File: src/rtl/uart_word_loader_pkg.sv
// Shared definitions for the UART word loader: receiver state encoding,
// oversampling constants and the halt word that ends a load.
package uart_word_loader_pkg;

    typedef enum logic [1:0] {
        RX_IDLE  = 2'd0,
        RX_START = 2'd1,
        RX_DATA  = 2'd2,
        RX_STOP  = 2'd3
    } rx_state_t;

    localparam int          OVERSAMPLE = 16;
    localparam logic [31:0] HALT_WORD  = 32'hFFFF_FFFF;
    localparam logic [3:0]  TICK_MID   = 4'(OVERSAMPLE / 2 - 1);
    localparam logic [3:0]  TICK_LAST  = 4'(OVERSAMPLE - 1);

    // Clocks per oversample tick; never below one so the divider stays legal.
    function automatic int baud_div(input int clk_freq, input int baud);
        int div_v;
        div_v = clk_freq / (baud * OVERSAMPLE);
        return (div_v < 1) ? 1 : div_v;
    endfunction

endpackage

File: src/rtl/uart_word_loader_if.sv
// Serial input, load control and loader outputs bundled for the word loader.
interface uart_word_loader_if #(
    parameter int ADDR_W = 8
);
    logic              RX_INPUT;
    logic              load_en;
    logic              o_byte_valid;
    logic [7:0]        o_byte;
    logic              o_wr_en;
    logic [ADDR_W-1:0] o_wr_addr;
    logic [31:0]       o_wr_data;
    logic              o_frame_err;
    logic              o_done;

    modport slave (
        input  RX_INPUT, load_en,
        output o_byte_valid, o_byte, o_wr_en, o_wr_addr, o_wr_data, o_frame_err, o_done
    );

    modport master (
        output RX_INPUT, load_en,
        input  o_byte_valid, o_byte, o_wr_en, o_wr_addr, o_wr_data, o_frame_err, o_done
    );
endinterface

File: src/rtl/uart_word_loader_baud_rate_gen.sv
// Free-running divider producing a one-cycle pulse at 16x the serial bit rate.
module baud_rate_gen
    import uart_word_loader_pkg::*;
#(
    parameter int CLK_FREQ = 100000000,
    parameter int BAUD     = 9600
) (
    input  logic clk,
    input  logic rst,
    output logic baud_tick
);
    localparam int DIV   = baud_div(CLK_FREQ, BAUD);
    localparam int CNT_W = (DIV > 1) ? $clog2(DIV) : 1;

    logic [CNT_W-1:0] cnt_r;

    // Count 0..DIV-1 and pulse the tick on wrap.
    always_ff @(posedge clk or posedge rst) begin
        if (rst) begin
            cnt_r     <= '0;
            baud_tick <= 1'b0;
        end else if (cnt_r == CNT_W'(DIV - 1)) begin
            cnt_r     <= '0;
            baud_tick <= 1'b1;
        end else begin
            cnt_r     <= cnt_r + CNT_W'(1);
            baud_tick <= 1'b0;
        end
    end
endmodule

File: src/rtl/uart_word_loader.sv
// 8N1 UART receiver that packs received bytes big-endian into 32-bit words
// and writes them to sequential instruction-memory addresses.
module uart_word_loader
    import uart_word_loader_pkg::*;
#(
    parameter int CLK_FREQ   = 100000000,
    parameter int BAUD       = 9600,
    parameter int ADDR_W     = 8,
    parameter int WORD_COUNT = 256
) (
    input  logic CLK100MHZ,
    input  logic SWITCH_RESET,
    uart_word_loader_if.slave bus
);
    localparam logic [ADDR_W-1:0] LAST_ADDR = ADDR_W'(WORD_COUNT - 1);

    logic              baud_tick_s;
    logic [1:0]        sync_r;
    logic              rx_s;
    rx_state_t         state_r, state_s;
    logic [3:0]        tick_cnt_r, tick_cnt_s;
    logic [2:0]        bit_cnt_r, bit_cnt_s;
    logic [7:0]        shift_r, shift_s;
    logic              byte_ok_s, frame_bad_s;
    logic [7:0]        byte_r;
    logic              byte_valid_r, frame_err_r;
    logic [31:0]       word_r, wr_data_r;
    logic [1:0]        idx_r;
    logic [ADDR_W-1:0] wr_addr_r;
    logic              wr_en_r, done_r;

    baud_rate_gen #(.CLK_FREQ(CLK_FREQ), .BAUD(BAUD)) u_baud (
        .clk       (CLK100MHZ),
        .rst       (SWITCH_RESET),
        .baud_tick (baud_tick_s)
    );

    assign rx_s = sync_r[1];

    // Two-flop synchronizer; idles high so reset never looks like a start bit.
    always_ff @(posedge CLK100MHZ or posedge SWITCH_RESET) begin
        if (SWITCH_RESET) sync_r <= 2'b11;
        else              sync_r <= {sync_r[0], bus.RX_INPUT};
    end

    // Receiver state and counters.
    always_ff @(posedge CLK100MHZ or posedge SWITCH_RESET) begin
        if (SWITCH_RESET) begin
            state_r    <= RX_IDLE;
            tick_cnt_r <= 4'd0;
            bit_cnt_r  <= 3'd0;
            shift_r    <= 8'h00;
        end else begin
            state_r    <= state_s;
            tick_cnt_r <= tick_cnt_s;
            bit_cnt_r  <= bit_cnt_s;
            shift_r    <= shift_s;
        end
    end

    // Receiver next-state: confirm start at mid-bit, then sample every 16 ticks.
    always_comb begin
        state_s     = state_r;
        tick_cnt_s  = tick_cnt_r;
        bit_cnt_s   = bit_cnt_r;
        shift_s     = shift_r;
        byte_ok_s   = 1'b0;
        frame_bad_s = 1'b0;
        case (state_r)
            RX_IDLE: begin
                if (!rx_s) begin
                    state_s    = RX_START;
                    tick_cnt_s = 4'd0;
                end else begin
                    state_s = RX_IDLE;
                end
            end
            RX_START: begin
                if (baud_tick_s && (tick_cnt_r == TICK_MID)) begin
                    tick_cnt_s = 4'd0;
                    bit_cnt_s  = 3'd0;
                    state_s    = rx_s ? RX_IDLE : RX_DATA;
                end else if (baud_tick_s) begin
                    tick_cnt_s = tick_cnt_r + 4'd1;
                end else begin
                    tick_cnt_s = tick_cnt_r;
                end
            end
            RX_DATA: begin
                if (baud_tick_s && (tick_cnt_r == TICK_LAST)) begin
                    tick_cnt_s = 4'd0;
                    shift_s    = {rx_s, shift_r[7:1]};
                    if (bit_cnt_r == 3'd7) begin
                        bit_cnt_s = 3'd0;
                        state_s   = RX_STOP;
                    end else begin
                        bit_cnt_s = bit_cnt_r + 3'd1;
                    end
                end else if (baud_tick_s) begin
                    tick_cnt_s = tick_cnt_r + 4'd1;
                end else begin
                    tick_cnt_s = tick_cnt_r;
                end
            end
            RX_STOP: begin
                if (baud_tick_s && (tick_cnt_r == TICK_LAST)) begin
                    tick_cnt_s = 4'd0;
                    state_s    = RX_IDLE;
                    if (rx_s) byte_ok_s   = 1'b1;
                    else      frame_bad_s = 1'b1;
                end else if (baud_tick_s) begin
                    tick_cnt_s = tick_cnt_r + 4'd1;
                end else begin
                    tick_cnt_s = tick_cnt_r;
                end
            end
            default: begin
                state_s    = RX_IDLE;
                tick_cnt_s = 4'd0;
                bit_cnt_s  = 3'd0;
            end
        endcase
    end

    // Byte outputs: valid pulses the cycle after a good stop bit; frame error is sticky.
    always_ff @(posedge CLK100MHZ or posedge SWITCH_RESET) begin
        if (SWITCH_RESET) begin
            byte_r       <= 8'h00;
            byte_valid_r <= 1'b0;
            frame_err_r  <= 1'b0;
        end else begin
            byte_valid_r <= byte_ok_s;
            if (byte_ok_s)   byte_r      <= shift_r;
            if (frame_bad_s) frame_err_r <= 1'b1;
        end
    end

    // Word assembler; the address only advances after the strobe and never wraps.
    always_ff @(posedge CLK100MHZ or posedge SWITCH_RESET) begin
        if (SWITCH_RESET) begin
            word_r    <= 32'h0000_0000;
            wr_data_r <= 32'h0000_0000;
            idx_r     <= 2'd0;
            wr_addr_r <= '0;
            wr_en_r   <= 1'b0;
            done_r    <= 1'b0;
        end else begin
            wr_en_r <= 1'b0;
            if (wr_en_r) begin
                if ((wr_data_r == HALT_WORD) || (wr_addr_r == LAST_ADDR)) done_r <= 1'b1;
                if (wr_addr_r != LAST_ADDR) wr_addr_r <= wr_addr_r + ADDR_W'(1);
            end
            if (!bus.load_en) begin
                idx_r <= 2'd0;
            end else if (byte_valid_r && !done_r) begin
                word_r <= {word_r[23:0], byte_r};
                idx_r  <= idx_r + 2'd1;
                if (idx_r == 2'd3) begin
                    wr_data_r <= {word_r[23:0], byte_r};
                    wr_en_r   <= 1'b1;
                end
            end
        end
    end

    assign bus.o_byte_valid = byte_valid_r;
    assign bus.o_byte       = byte_r;
    assign bus.o_wr_en      = wr_en_r;
    assign bus.o_wr_addr    = wr_addr_r;
    assign bus.o_wr_data    = wr_data_r;
    assign bus.o_frame_err  = frame_err_r;
    assign bus.o_done       = done_r;
endmodule

File: src/flat_wrapper.sv
// flat-port wrapper written by rule: the top's interface ports become plain ports
module uart_word_loader_flat import uart_word_loader_pkg::*;
#(
    parameter int CLK_FREQ   = 100000000,
    parameter int BAUD       = 9600,
    parameter int ADDR_W     = 8,
    parameter int WORD_COUNT = 256
)
  (CLK100MHZ, SWITCH_RESET, bus_RX_INPUT, bus_load_en, bus_o_byte_valid, bus_o_byte, bus_o_wr_en, bus_o_wr_addr, bus_o_wr_data, bus_o_frame_err, bus_o_done);
  uart_word_loader_if #(.ADDR_W(ADDR_W)) bus_i ();
  input  logic CLK100MHZ;
  input  logic SWITCH_RESET;
  input wire logic [$bits(bus_i.RX_INPUT)-1:0] bus_RX_INPUT;
  input wire logic [$bits(bus_i.load_en)-1:0] bus_load_en;
  output wire logic [$bits(bus_i.o_byte_valid)-1:0] bus_o_byte_valid;
  output wire logic [$bits(bus_i.o_byte)-1:0] bus_o_byte;
  output wire logic [$bits(bus_i.o_wr_en)-1:0] bus_o_wr_en;
  output wire logic [$bits(bus_i.o_wr_addr)-1:0] bus_o_wr_addr;
  output wire logic [$bits(bus_i.o_wr_data)-1:0] bus_o_wr_data;
  output wire logic [$bits(bus_i.o_frame_err)-1:0] bus_o_frame_err;
  output wire logic [$bits(bus_i.o_done)-1:0] bus_o_done;
  assign bus_i.RX_INPUT = bus_RX_INPUT;
  assign bus_i.load_en = bus_load_en;
  assign bus_o_byte_valid = bus_i.o_byte_valid;
  assign bus_o_byte = bus_i.o_byte;
  assign bus_o_wr_en = bus_i.o_wr_en;
  assign bus_o_wr_addr = bus_i.o_wr_addr;
  assign bus_o_wr_data = bus_i.o_wr_data;
  assign bus_o_frame_err = bus_i.o_frame_err;
  assign bus_o_done = bus_i.o_done;
  uart_word_loader #(.CLK_FREQ(CLK_FREQ), .BAUD(BAUD), .ADDR_W(ADDR_W), .WORD_COUNT(WORD_COUNT)) u_core (.CLK100MHZ(CLK100MHZ), .SWITCH_RESET(SWITCH_RESET), .bus(bus_i));
endmodule
File: config.mk
export PLATFORM = asap7
export DESIGN_NAME = uart_word_loader_flat
export DESIGN_NICKNAME = d
export VERILOG_FILES = /design/src/rtl/uart_word_loader_pkg.sv /design/src/rtl/uart_word_loader_if.sv /design/src/rtl/uart_word_loader_baud_rate_gen.sv /design/src/rtl/uart_word_loader.sv /design/src/flat_wrapper.sv
export SDC_FILE = /design/constraint.sdc
export NUM_CORES = 1
export LEC_CHECK = 0
export BUFFER_PORTS_ARGS = -buffer_cell BUFx3_ASAP7_75t_R
export CORE_ASPECT_RATIO = 0.9
export CORE_MARGIN = 1
export CORE_UTILIZATION = 55
export CORNER = BC
export DETAILED_ROUTE_END_ITERATION = 12
export GPL_TIMING_DRIVEN = 0
export PLACE_DENSITY = 0.87
export SLEW_MARGIN = 20
export SYNTH_ARGS = -nofsm -noshare
export SYNTH_HDL_FRONTEND = slang
export SYNTH_SLANG_ARGS = --single-unit
File: constraint.sdc
# times in ps, capacitances in fF
create_clock -name CLK100MHZ -period 580 [get_ports CLK100MHZ]
set_clock_uncertainty 15 [all_clocks]
set_input_delay 116 -clock CLK100MHZ [delete_from_list [all_inputs] [get_ports CLK100MHZ]]
set_output_delay 116 -clock CLK100MHZ [all_outputs]
set_load 0.5 [all_outputs]
* Yosys cells after proc, flatten, opt, wreduce, memory -nomap -nowiden
Index checks and enable logic that the tools add are counted.
Operators by class: add/sub/neg operators 5, equality and inequality tests 17, muxes and demuxes 29, reduce and logical (&&, ||, !) cells 15
Operators with widths (number):
- $eq A32 B32 Y1 const B | 1
- $mux W4 | 4
- $mux W2 | 7
- $pmux W4 S3 | 1
- $mux W1 | 11
- $add A10 B1 Y10 const B | 1
- $eq A10 B10 Y1 const B | 1
- $mux W10 | 1
- $ne A2 B1 Y1 const B | 5
- $mux W3 | 3
- $add A8 B1 Y8 const B | 1
- $eq A8 B8 Y1 const B | 1
- $ne A8 B8 Y1 const B | 1
- $pmux W2 S4 | 1
- $reduce_and A2 Y1 | 4
- $eq A2 B2 Y1 const B | 3
- $pmux W3 S2 | 1
- $reduce_and A3 Y1 | 2
- $add A4 B1 Y4 const B | 1
- $eq A4 B3 Y1 const B | 1
- $eq A4 B4 Y1 const B | 1
- $reduce_and A4 Y1 | 1
- $add A3 B1 Y3 const B | 1
- $eq A3 B3 Y1 const B | 1
- 9 further kinds | 11
Storage, ports and cells: flip-flop bits (word level) 108, output and inout port bits 52

* Logic depth before layout (Yosys ltp)
Gate-level depths: netlist of the first run.
word-level depth 4, mapped depth 6, gate-level depth less buffers 4

* Hierarchy
A second synthesis of the first run with hierarchy kept.
Unflattened totals: cell total of the unflattened synthesis 469, area, all modules 73.337 µm²
Modules (own cells, without submodules):
- uart_word_loader | instances 1, cells an instance 423, area an instance 65.727 µm²
- baud_rate_gen | instances 1, cells an instance 46, area an instance 7.611 µm²

* Least setup slack after synthesis of the first run
No wires, ideal clock.
path kind input-to-reg, start point in bus_load_en, end point reg u_core.wr_data_r[10] (netlist: u_core.bus.o_wr_data[10]), library setup time 15.2 ps, data arrival time 219.6 ps, data required time 549.8 ps, setup slack 330.2 ps, stages on the path 5, path buffers 1, path through INVx1 OR5x1 BUFx2 AND2x2 AOI21x1
Between the ends: cells in the longest elaborated chain, start to end 1
Ends and longest elaborated chain:
- from (decl) | RTL line flat_wrapper.sv:14 | input wire logic [$bits(bus_i.load_en)-1:0] bus_load_en;
- $reduce_and A3 Y1 (no source line)
- to (signal assigned) | RTL line uart_word_loader.sv:159 | wr_data_r <= {word_r[23:0], byte_r};
- to (decl) | RTL line uart_word_loader.sv:27 | logic [31:0] word_r, wr_data_r;
Every way passes these cells. A chain may end at the register's enable or synchronous reset.

* Worst setup path after layout of the first run
start point reg u_core.wr_en_r (netlist: u_core.bus.o_wr_en), end point out bus_o_wr_en
RTL lines:
- from (decl) | RTL line uart_word_loader.sv:30 | logic wr_en_r, done_r;
- from (signal assigned) | RTL line uart_word_loader.sv:145 | wr_en_r <= 1'b0;
- from (signal assigned) | RTL line uart_word_loader.sv:148 | wr_en_r <= 1'b0;
- from (signal assigned) | RTL line uart_word_loader.sv:160 | wr_en_r <= 1'b1;
- to (decl) | RTL line flat_wrapper.sv:17 | output wire logic [$bits(bus_i.o_wr_en)-1:0] bus_o_wr_en;
No word-level cell between the ends.

==> flow_summary.json, run 1 <==
{
  "num_antenna_cells": 0,
  "rr_startpoint": "u_core.tick_cnt_r[0]$_DFFE_PP0P_",
  "ys_seq_elements": 108,
  "m3_usage_pct": 18.5,
  "hold_buffers": 0,
  "synthDistinctLibCells": 29,
  "nNetsFinal": 631,
  "cp-end-kind": "output port",
  "cts_buffer_depth": 2,
  "synth_area_um2": 71.6,
  "tns_ps": 0,
  "vias": 4587,
  "avgSynthCellArea_um2": 0.158,
  "instances_no_fill": 708,
  "dieHeight_um": 12.8,
  "syn_inst": 452,
  "route.detailed.drc": 0,
  "arrival_ps": 142,
  "dpl_cell_area_um2": 84.0,
  "final-max-slew-violation-count": 0,
  "hold_violations": 0,
  "io_buffers": 55,
  "finalCriticalPeriod_ps": 273,
  "vdd_drop_max_mv": 1.59,
  "cts_sinks": 108,
  "hold_path_class": "flop to flop",
  "io_pins": 56,
  "grt_start_max_net_pins": 48,
  "cp_max_fo": 7,
  "status": "completed",
  "clk_pin_slew_ps": 21,
  "wl_per_cell_um": 1.72,
  "slowest_stage": "DFFASRHQNx1",
  "cts_htree_levels": 3,
  "final_cell_mix": "108 x DFFASRHQNx1, 108 x TIEHIx1, 69 x INVx1",
  "cts-root-buf": "BUFx4",
  "cap_viol_max_count": 0,
  "p_comb_share_pct": 5.9,
  "dp_hpwl_um": 927,
  "cts_tree": "done",
  "rsz0062_at_grt": "no",
  "power.share.sequential_pct": 54.3,
  "grt-busiest-layer": "M2",
  "die_area_um2": 180,
  "postCtsSetupRepairBufs": 0,
  "grt_pass1_wl_mm": 2.03,
  "finalSetupViolCount": 0,
  "post_cts_resized": 0,
  "die_w_um": 14.0,
  "grt_pass1_vias": 4386,
  "start_kind": "flop",
  "leakage_uw": 0.0482,
  "maxSlewHeadroom_pct": 75.2,
  "dp.cells": 694,
  "stdcell_area_um2": 85.6,
  "crit_start": "u_core.bus.o_wr_en$_DFF_PP0_",
  "num_rows": 39,
  "min_from": "u_core.sync_r[0]$_DFF_PP1_",
  "finalWirelength_mm": 1.22,
  "tightest_slew_ps": 79.4,
  "p_per_area_nw_per_um2": 4390,
  "area_delta_synth_final_pct": 19.6,
  "p_sw_uw": 102,
  "grt_use_total_pct": 8.70,
  "cp.required_ps": 449,
  "fmax_mhz": 3660,
  "dr.pass1.iters": 4,
  "swShare_pct": 27.2,
  "use_m4_pct": 3.30,
  "core_um2": 126,
  "period_share_pct": 47.1,
  "ys_warn_count": 1,
  "gp_congestion": 0.554,
  "start_util_pct": 56.7,
  "p_clk_share_pct": 39.8,
  "seq_area_frac_synth_pct": 57.2,
  "slowest_delay_ps": 40,
  "clk_latency_ps": 49,
  "grt_util_m2_pct": 18.9,
  "internal_power_uw": 274,
  "drt-initial-drc-count": 145,
  "grt-ovfl-total": 0,
  "drive_gt1_share_pct": 30.3,
  "cts_buffers": 9,
  "via_per_inst": 6.48,
  "antenna_left": 0,
  "worstSetupPathType": "flop to output port",
  "crit_chain": "BUFx2 > INVx1 > BUFx3"
}
==> state kept, by name, indices dropped and copies added (netlist names) <==
| register | cells |
|---|---|
| u_core.bus.o_frame_err | 1 |
| u_core.state_r | 2 |
| u_core.u_baud.cnt_r | 10 |
| u_core.u_baud.baud_tick | 1 |
| u_core.sync_r | 2 |
| u_core.word_r | 24 |
| u_core.shift_r | 8 |
| u_core.bus.o_wr_addr | 8 |
| u_core.bus.o_byte_valid | 1 |
| u_core.bus.o_wr_data | 32 |
| u_core.tick_cnt_r | 4 |
| u_core.bus.o_wr_en | 1 |
| u_core.bus.o_done | 1 |
| u_core.bit_cnt_r | 3 |
| u_core.idx_r | 2 |
| u_core.bus.o_byte | 8 |
==> cell families (layout without fill, tap and decap cells) <==
group / Yosys count / after routing / share of synthesized area, %
simple gates: 142 / 142 / 18.5
other cells: 1 / 108 / 0.0611
xor+xnor: 7 / 7 / 1.57
buf+inv: 87 / 158 / 6.11
compound gates: 107 / 107 / 16.6
flops: 108 / 108 / 57.2
==> final timing paths <==
path | slack [ps] | endpoint | cells past startpoint
max in group asynchronous | 426 | u_core.idx_r[1]$_DFFE_PP0P_ | 3
min in group asynchronous | 57 | u_core.bus.o_wr_data[30]$_DFFE_PP0P_ | 2
max reg2reg | 359 | u_core.shift_r[7]$_DFFE_PP0P_ | 6
min reg2reg | 17 | u_core.sync_r[1]$_DFF_PP1_ | 1
max | 307 | bus_o_wr_en | 3
min | 17 | u_core.sync_r[1]$_DFF_PP1_ | 1
==> synthesized netlist by cell type <==
library cell / instances / share of area, %
DFFASRHQNx1: 108 / 57
INVx1: 70 / 4.3
AND2x2: 54 / 6.6
AOI21x1: 52 / 8.5
NAND2x1: 34 / 4.2
OA21x2: 33 / 4.7
OR4x1: 14 / 2.0
BUFx2: 12 / 1.2
AO21x1: 10 / 1.2
OR5x1: 10 / 1.6
NOR2x1: 9 / 1.1
AND3x1: 8 / 0.98
OAI21x1: 7 / 1.1
OR3x1: 7 / 0.86
XNOR2x2: 4 / 0.90
OR2x2: 3 / 0.37
XOR2x2: 3 / 0.67
BUFx3: 2 / 0.24
INVx2: 2 / 0.16
AO21x2: 1 / 0.14
AO32x1: 1 / 0.16
AOI221x1: 1 / 0.29
BUFx6f: 1 / 0.20
NOR3x1: 1 / 0.22
NOR3x2: 1 / 0.41
OA211x2: 1 / 0.16
OA221x2: 1 / 0.33
OR3x2: 1 / 0.14
TIEHIx1: 1 / 0.061
==> layer usage <==
metal | part of all wire, % | wire [µm] | vias to the layer above
M1 | - | - | 1700
M2 | 34 | 413 | 2593
M3 | 53 | 646 | 254
M4 | 11 | 128 | 40
M5 | 2.4 | 29 | 0
M6 | 0 | 0 | 0
M7 | 0 | 0 | -
==> per-stage QoR <==
stage / power [µW] / setup WS [ps] / hold slack [ps] / util [%]
after floorplan: 228 / 166 / 15.8 / -
after CTS: 378 / 306 / 17.4 / 67.8
after global placement: 232 / 98.6 / 16.6 / 66.0
after detailed placement: 232 / 306 / 17.1 / 66.6
final: 376 / 307 / 17.1 / 67.8
after global routing: 387 / 300 / 19.0 / 67.8
==> power groups by stage <==
stage	sequential, µW	combinational, µW	clock [µW]
finish	204	22.3	150
global route	204	23.8	159
CTS	204	22.0	152
detailed placement	210	21.9	0
global placement	213	19.7	0
floorplan	212	16.0	0
==> critical path: cells and delay by family, from the launching register on <==
family	cells	cell delay, ps
DFF	1	40
buffers and inverters	3	52
==> final cells by class <==
class                      instances  area, µm²
inverter                          72       3.21
clock inverter                     1     0.0729
clock buffer                      13       1.53
tap                               78       2.27
timing repair buffer              57       5.45
fill                             600       40.6
multi-input combinational        256       26.2
buffer                            15       1.20
sequential                       108       40.9
tie                              108       4.72
Power figures use the tool's default switching activity.
==> run 2: changes to the inputs <==
- ABC_AREA: default -> 1
- clock period: 580 -> 270 ps (I/O delays scaled with it)
==> run 2 against run 1 <==
  * Wire length up 1.2%
  * Clock power up 140%
  * Area after synthesis up 7.1%
  * Core utilization down 1.4 points
  * First-iteration DRC count up 4.1%
  * Sequential power up 110%
  * Synthesized cell count up 13%
  * Non-clock buffer count up 4
  * Critical endpoint unchanged
  * Largest cell class unchanged
  * Largest power group unchanged
  * Highest routed layer unchanged
==> flow_summary.json, run 2 <==
{
  "num_rows": 41,
  "largest_reg_flops": 32,
  "arrival_ps": 151,
  "cts-root-buf": "BUFx4",
  "drive_gt1_share_pct": 19.7,
  "area_delta_synth_final_pct": 19.1,
  "cts_tree": "done",
  "synth.area.top_cells": "DFFASRHQNx1 53%, OAI21x1 9.7%, NAND2x1 7.4%, NOR2x1 7.4%, INVx1 5.1%",
  "die_w_um": 14.4,
  "worstSetupPathType": "flop to output port",
  "io_buffers": 55,
  "grt_pass1_wl_mm": 2.09,
  "status": "completed",
  "async_reset_ff_share_pct": 100,
  "hold_violations": 0,
  "yosys-top-cells-count": "108 x DFFASRHQNx1, 90 x INVx1, 65 x NAND2x1, 65 x NOR2x1, 64 x OAI21x1",
  "final-max-slew-violation-count": 0,
  "tns_ps": 0,
  "finalSetupViolCount": 0,
  "ys_warn_count": 1,
  "synthDistinctLibCells": 30,
  "synth_area_um2": 76.7,
  "maxSlewHeadroom_pct": 70.8,
  "wl_per_cell_um": 1.59,
  "start_util_pct": 55.8,
  "nNetsFinal": 693,
  "period_share_pct": 81.4,
  "dieHeight_um": 13.2,
  "finalCriticalPeriod_ps": 220,
  "io_pins": 56,
  "fmax_mhz": 4550,
  "cap_viol_max_count": 0,
  "grt_pass1_vias": 4598,
  "cts_buffer_depth": 2,
  "cts_htree_levels": 3,
  "hold_path_class": "input port to flop",
  "antenna_left": 0,
  "drt-initial-drc-count": 151,
  "cp-end-kind": "output port",
  "dr.pass1.iters": 3,
  "tightest_slew_ps": 93.6,
  "synth_top_area_share_pct": 53.4,
  "ys_seq_elements": 108,
  "die_area_um2": 191,
  "syn_inst": 511,
  "grt-ovfl-total": 0,
  "ys.flop_type": "DFFASRHQNx1",
  "final_cell_mix": "108 x DFFASRHQNx1, 108 x TIEHIx1, 89 x INVx1",
  "p_per_area_nw_per_um2": 9410,
  "yosysTopAreaCell": "DFFASRHQNx1",
  "cp_max_fo": 9,
  "route.detailed.drc": 0,
  "rsz0062_at_grt": "no",
  "vdd_drop_max_mv": 3.94,
  "grt_start_max_net_pins": 40,
  "grt_use_total_pct": 8.30,
  "wl_m2_um": 426,
  "power_uw": 860,
  "cts_buffers": 9,
  "leakage_uw": 0.0442,
  "core_um2": 137,
  "m4_length_um": 114,
  "post-route-util_pct": 66.5,
  "clk_latency_ps": 51,
  "finalWirelength_mm": 1.23,
  "yosys.cell_count.top_type": "DFFASRHQNx1",
  "num_antenna_cells": 0,
  "start_kind": "flop",
  "via_per_inst": 6.13,
  "postCtsSetupRepairBufs": 0,
  "dp_hpwl_um": 962,
  "clk_pin_slew_ps": 22,
  "fin_hold_ws_ps": 5.22,
  "cp.required_ps": 201,
  "avgSynthCellArea_um2": 0.150,
  "vias": 4759,
  "wl_m3_um": 669,
  "cts_sinks": 108,
  "seq_area_frac_synth_pct": 53.4,
  "gp_congestion": 0.546
}
run 2: cell count changes after synthesis, moves of 7 or more:
cell / change
OAI21x1: +57
NOR2x1: +56
AOI21x1: -46
AND2x2: -43
NAND2x1: +31
AO21x1: +23
OA21x2: -21
INVx1: +20
OR4x1: -13
OR5x1: -10
BUFx2: -7
OR3x1: -7
run 2: kinds of logic (layout without fill, tap and decap cells):
family | count (synthesis) | count (layout) | synth area share, %
AND/OR/NAND/NOR | 164 | 164 | 19.9
XOR/XNOR | 11 | 11 | 2.30
flip-flops | 108 | 108 | 53.4
other | 1 | 108 | 0.0570
AO/OA/AOI/OAI | 118 | 118 | 16.6
buffers and inverters | 109 | 185 | 7.72
run 2: report_power, final:
part,internal (µW),switching (µW),total (µW),leakage (µW)
Combinational,29.2,49.5,78.7,0.0305
Clock,156,200,356,0.00155
Sequential,417,7.64,425,0.0121
Total,603,257,860,0.0442
run 2: metrics by stage:
| stage | setup slack (ps) | cell area [µm²] | cells |
|---|---|---|---|
| after global placement | 14.1 | 88.6 | 755 |
| final | 50.1 | 91.4 | 776 |
| after detailed placement | 62.7 | 89.2 | 757 |
| after floorplan | 57.1 | 81.4 | 618 |
| after CTS | 51.2 | 91.3 | 775 |
| after global routing | 44.8 | 91.4 | 776 |
run 2: what timing repair did:
action / CTS / global route
hold buffers: 2 / 1
endpoints found under the hold margin: 1 / 1
gates resized for setup: 0 / 0
run 2: critical path, stage by stage, from the launching register on:
cell and delay, ps:
DFFASRHQNx1 42, BUFx2 28, INVx1 15, BUFx3 14
run 2: cell type report:
class / count / area, µm²
Clock buffer: 12 / 1.56
Multi-Input combinational cell: 293 / 29.8
Sequential cell: 108 / 40.9
Tie cell: 108 / 4.72
Timing Repair Buffer: 60 / 5.67
Buffer: 16 / 1.79
Fill cell: 696 / 46.1
Clock inverter: 4 / 0.350
Inverter: 93 / 4.16
Tap cell: 82 / 2.39
run 2: layer usage:
metal / vias up / GRT usage (%) / part of all wire [%]
M1: 1817 / - / -
M2: 2658 / 18.0 / 35
M3: 248 / 17.8 / 54
M4: 36 / 3.11 / 9.2
M5: 0 / 1.78 / 1.9
M6: 0 / 0 / 0
M7: - / 0 / 0
run 2: path summary, 6_finish.rpt:
kind,from,endpoint,slack (ps),cells after the start
min in group asynchronous,SWITCH_RESET,u_core.u_baud.cnt_r[8]$_DFF_PP0_,12,3
hold reg to reg,u_core.sync_r[0]$_DFF_PP1_,u_core.sync_r[1]$_DFF_PP1_,17,1
hold / removal,bus_load_en,u_core.word_r[15]$_DFFE_PP0P_,5,3
max in group asynchronous,SWITCH_RESET,u_core.word_r[23]$_DFFE_PP0P_,140,5
setup / recovery,u_core.bus.o_wr_en$_DFF_PP0_,bus_o_wr_en,50,3
setup reg to reg,u_core.state_r[0]$_DFFE_PP0P_,u_core.bit_cnt_r[1]$_DFFE_PP0P_,58,6
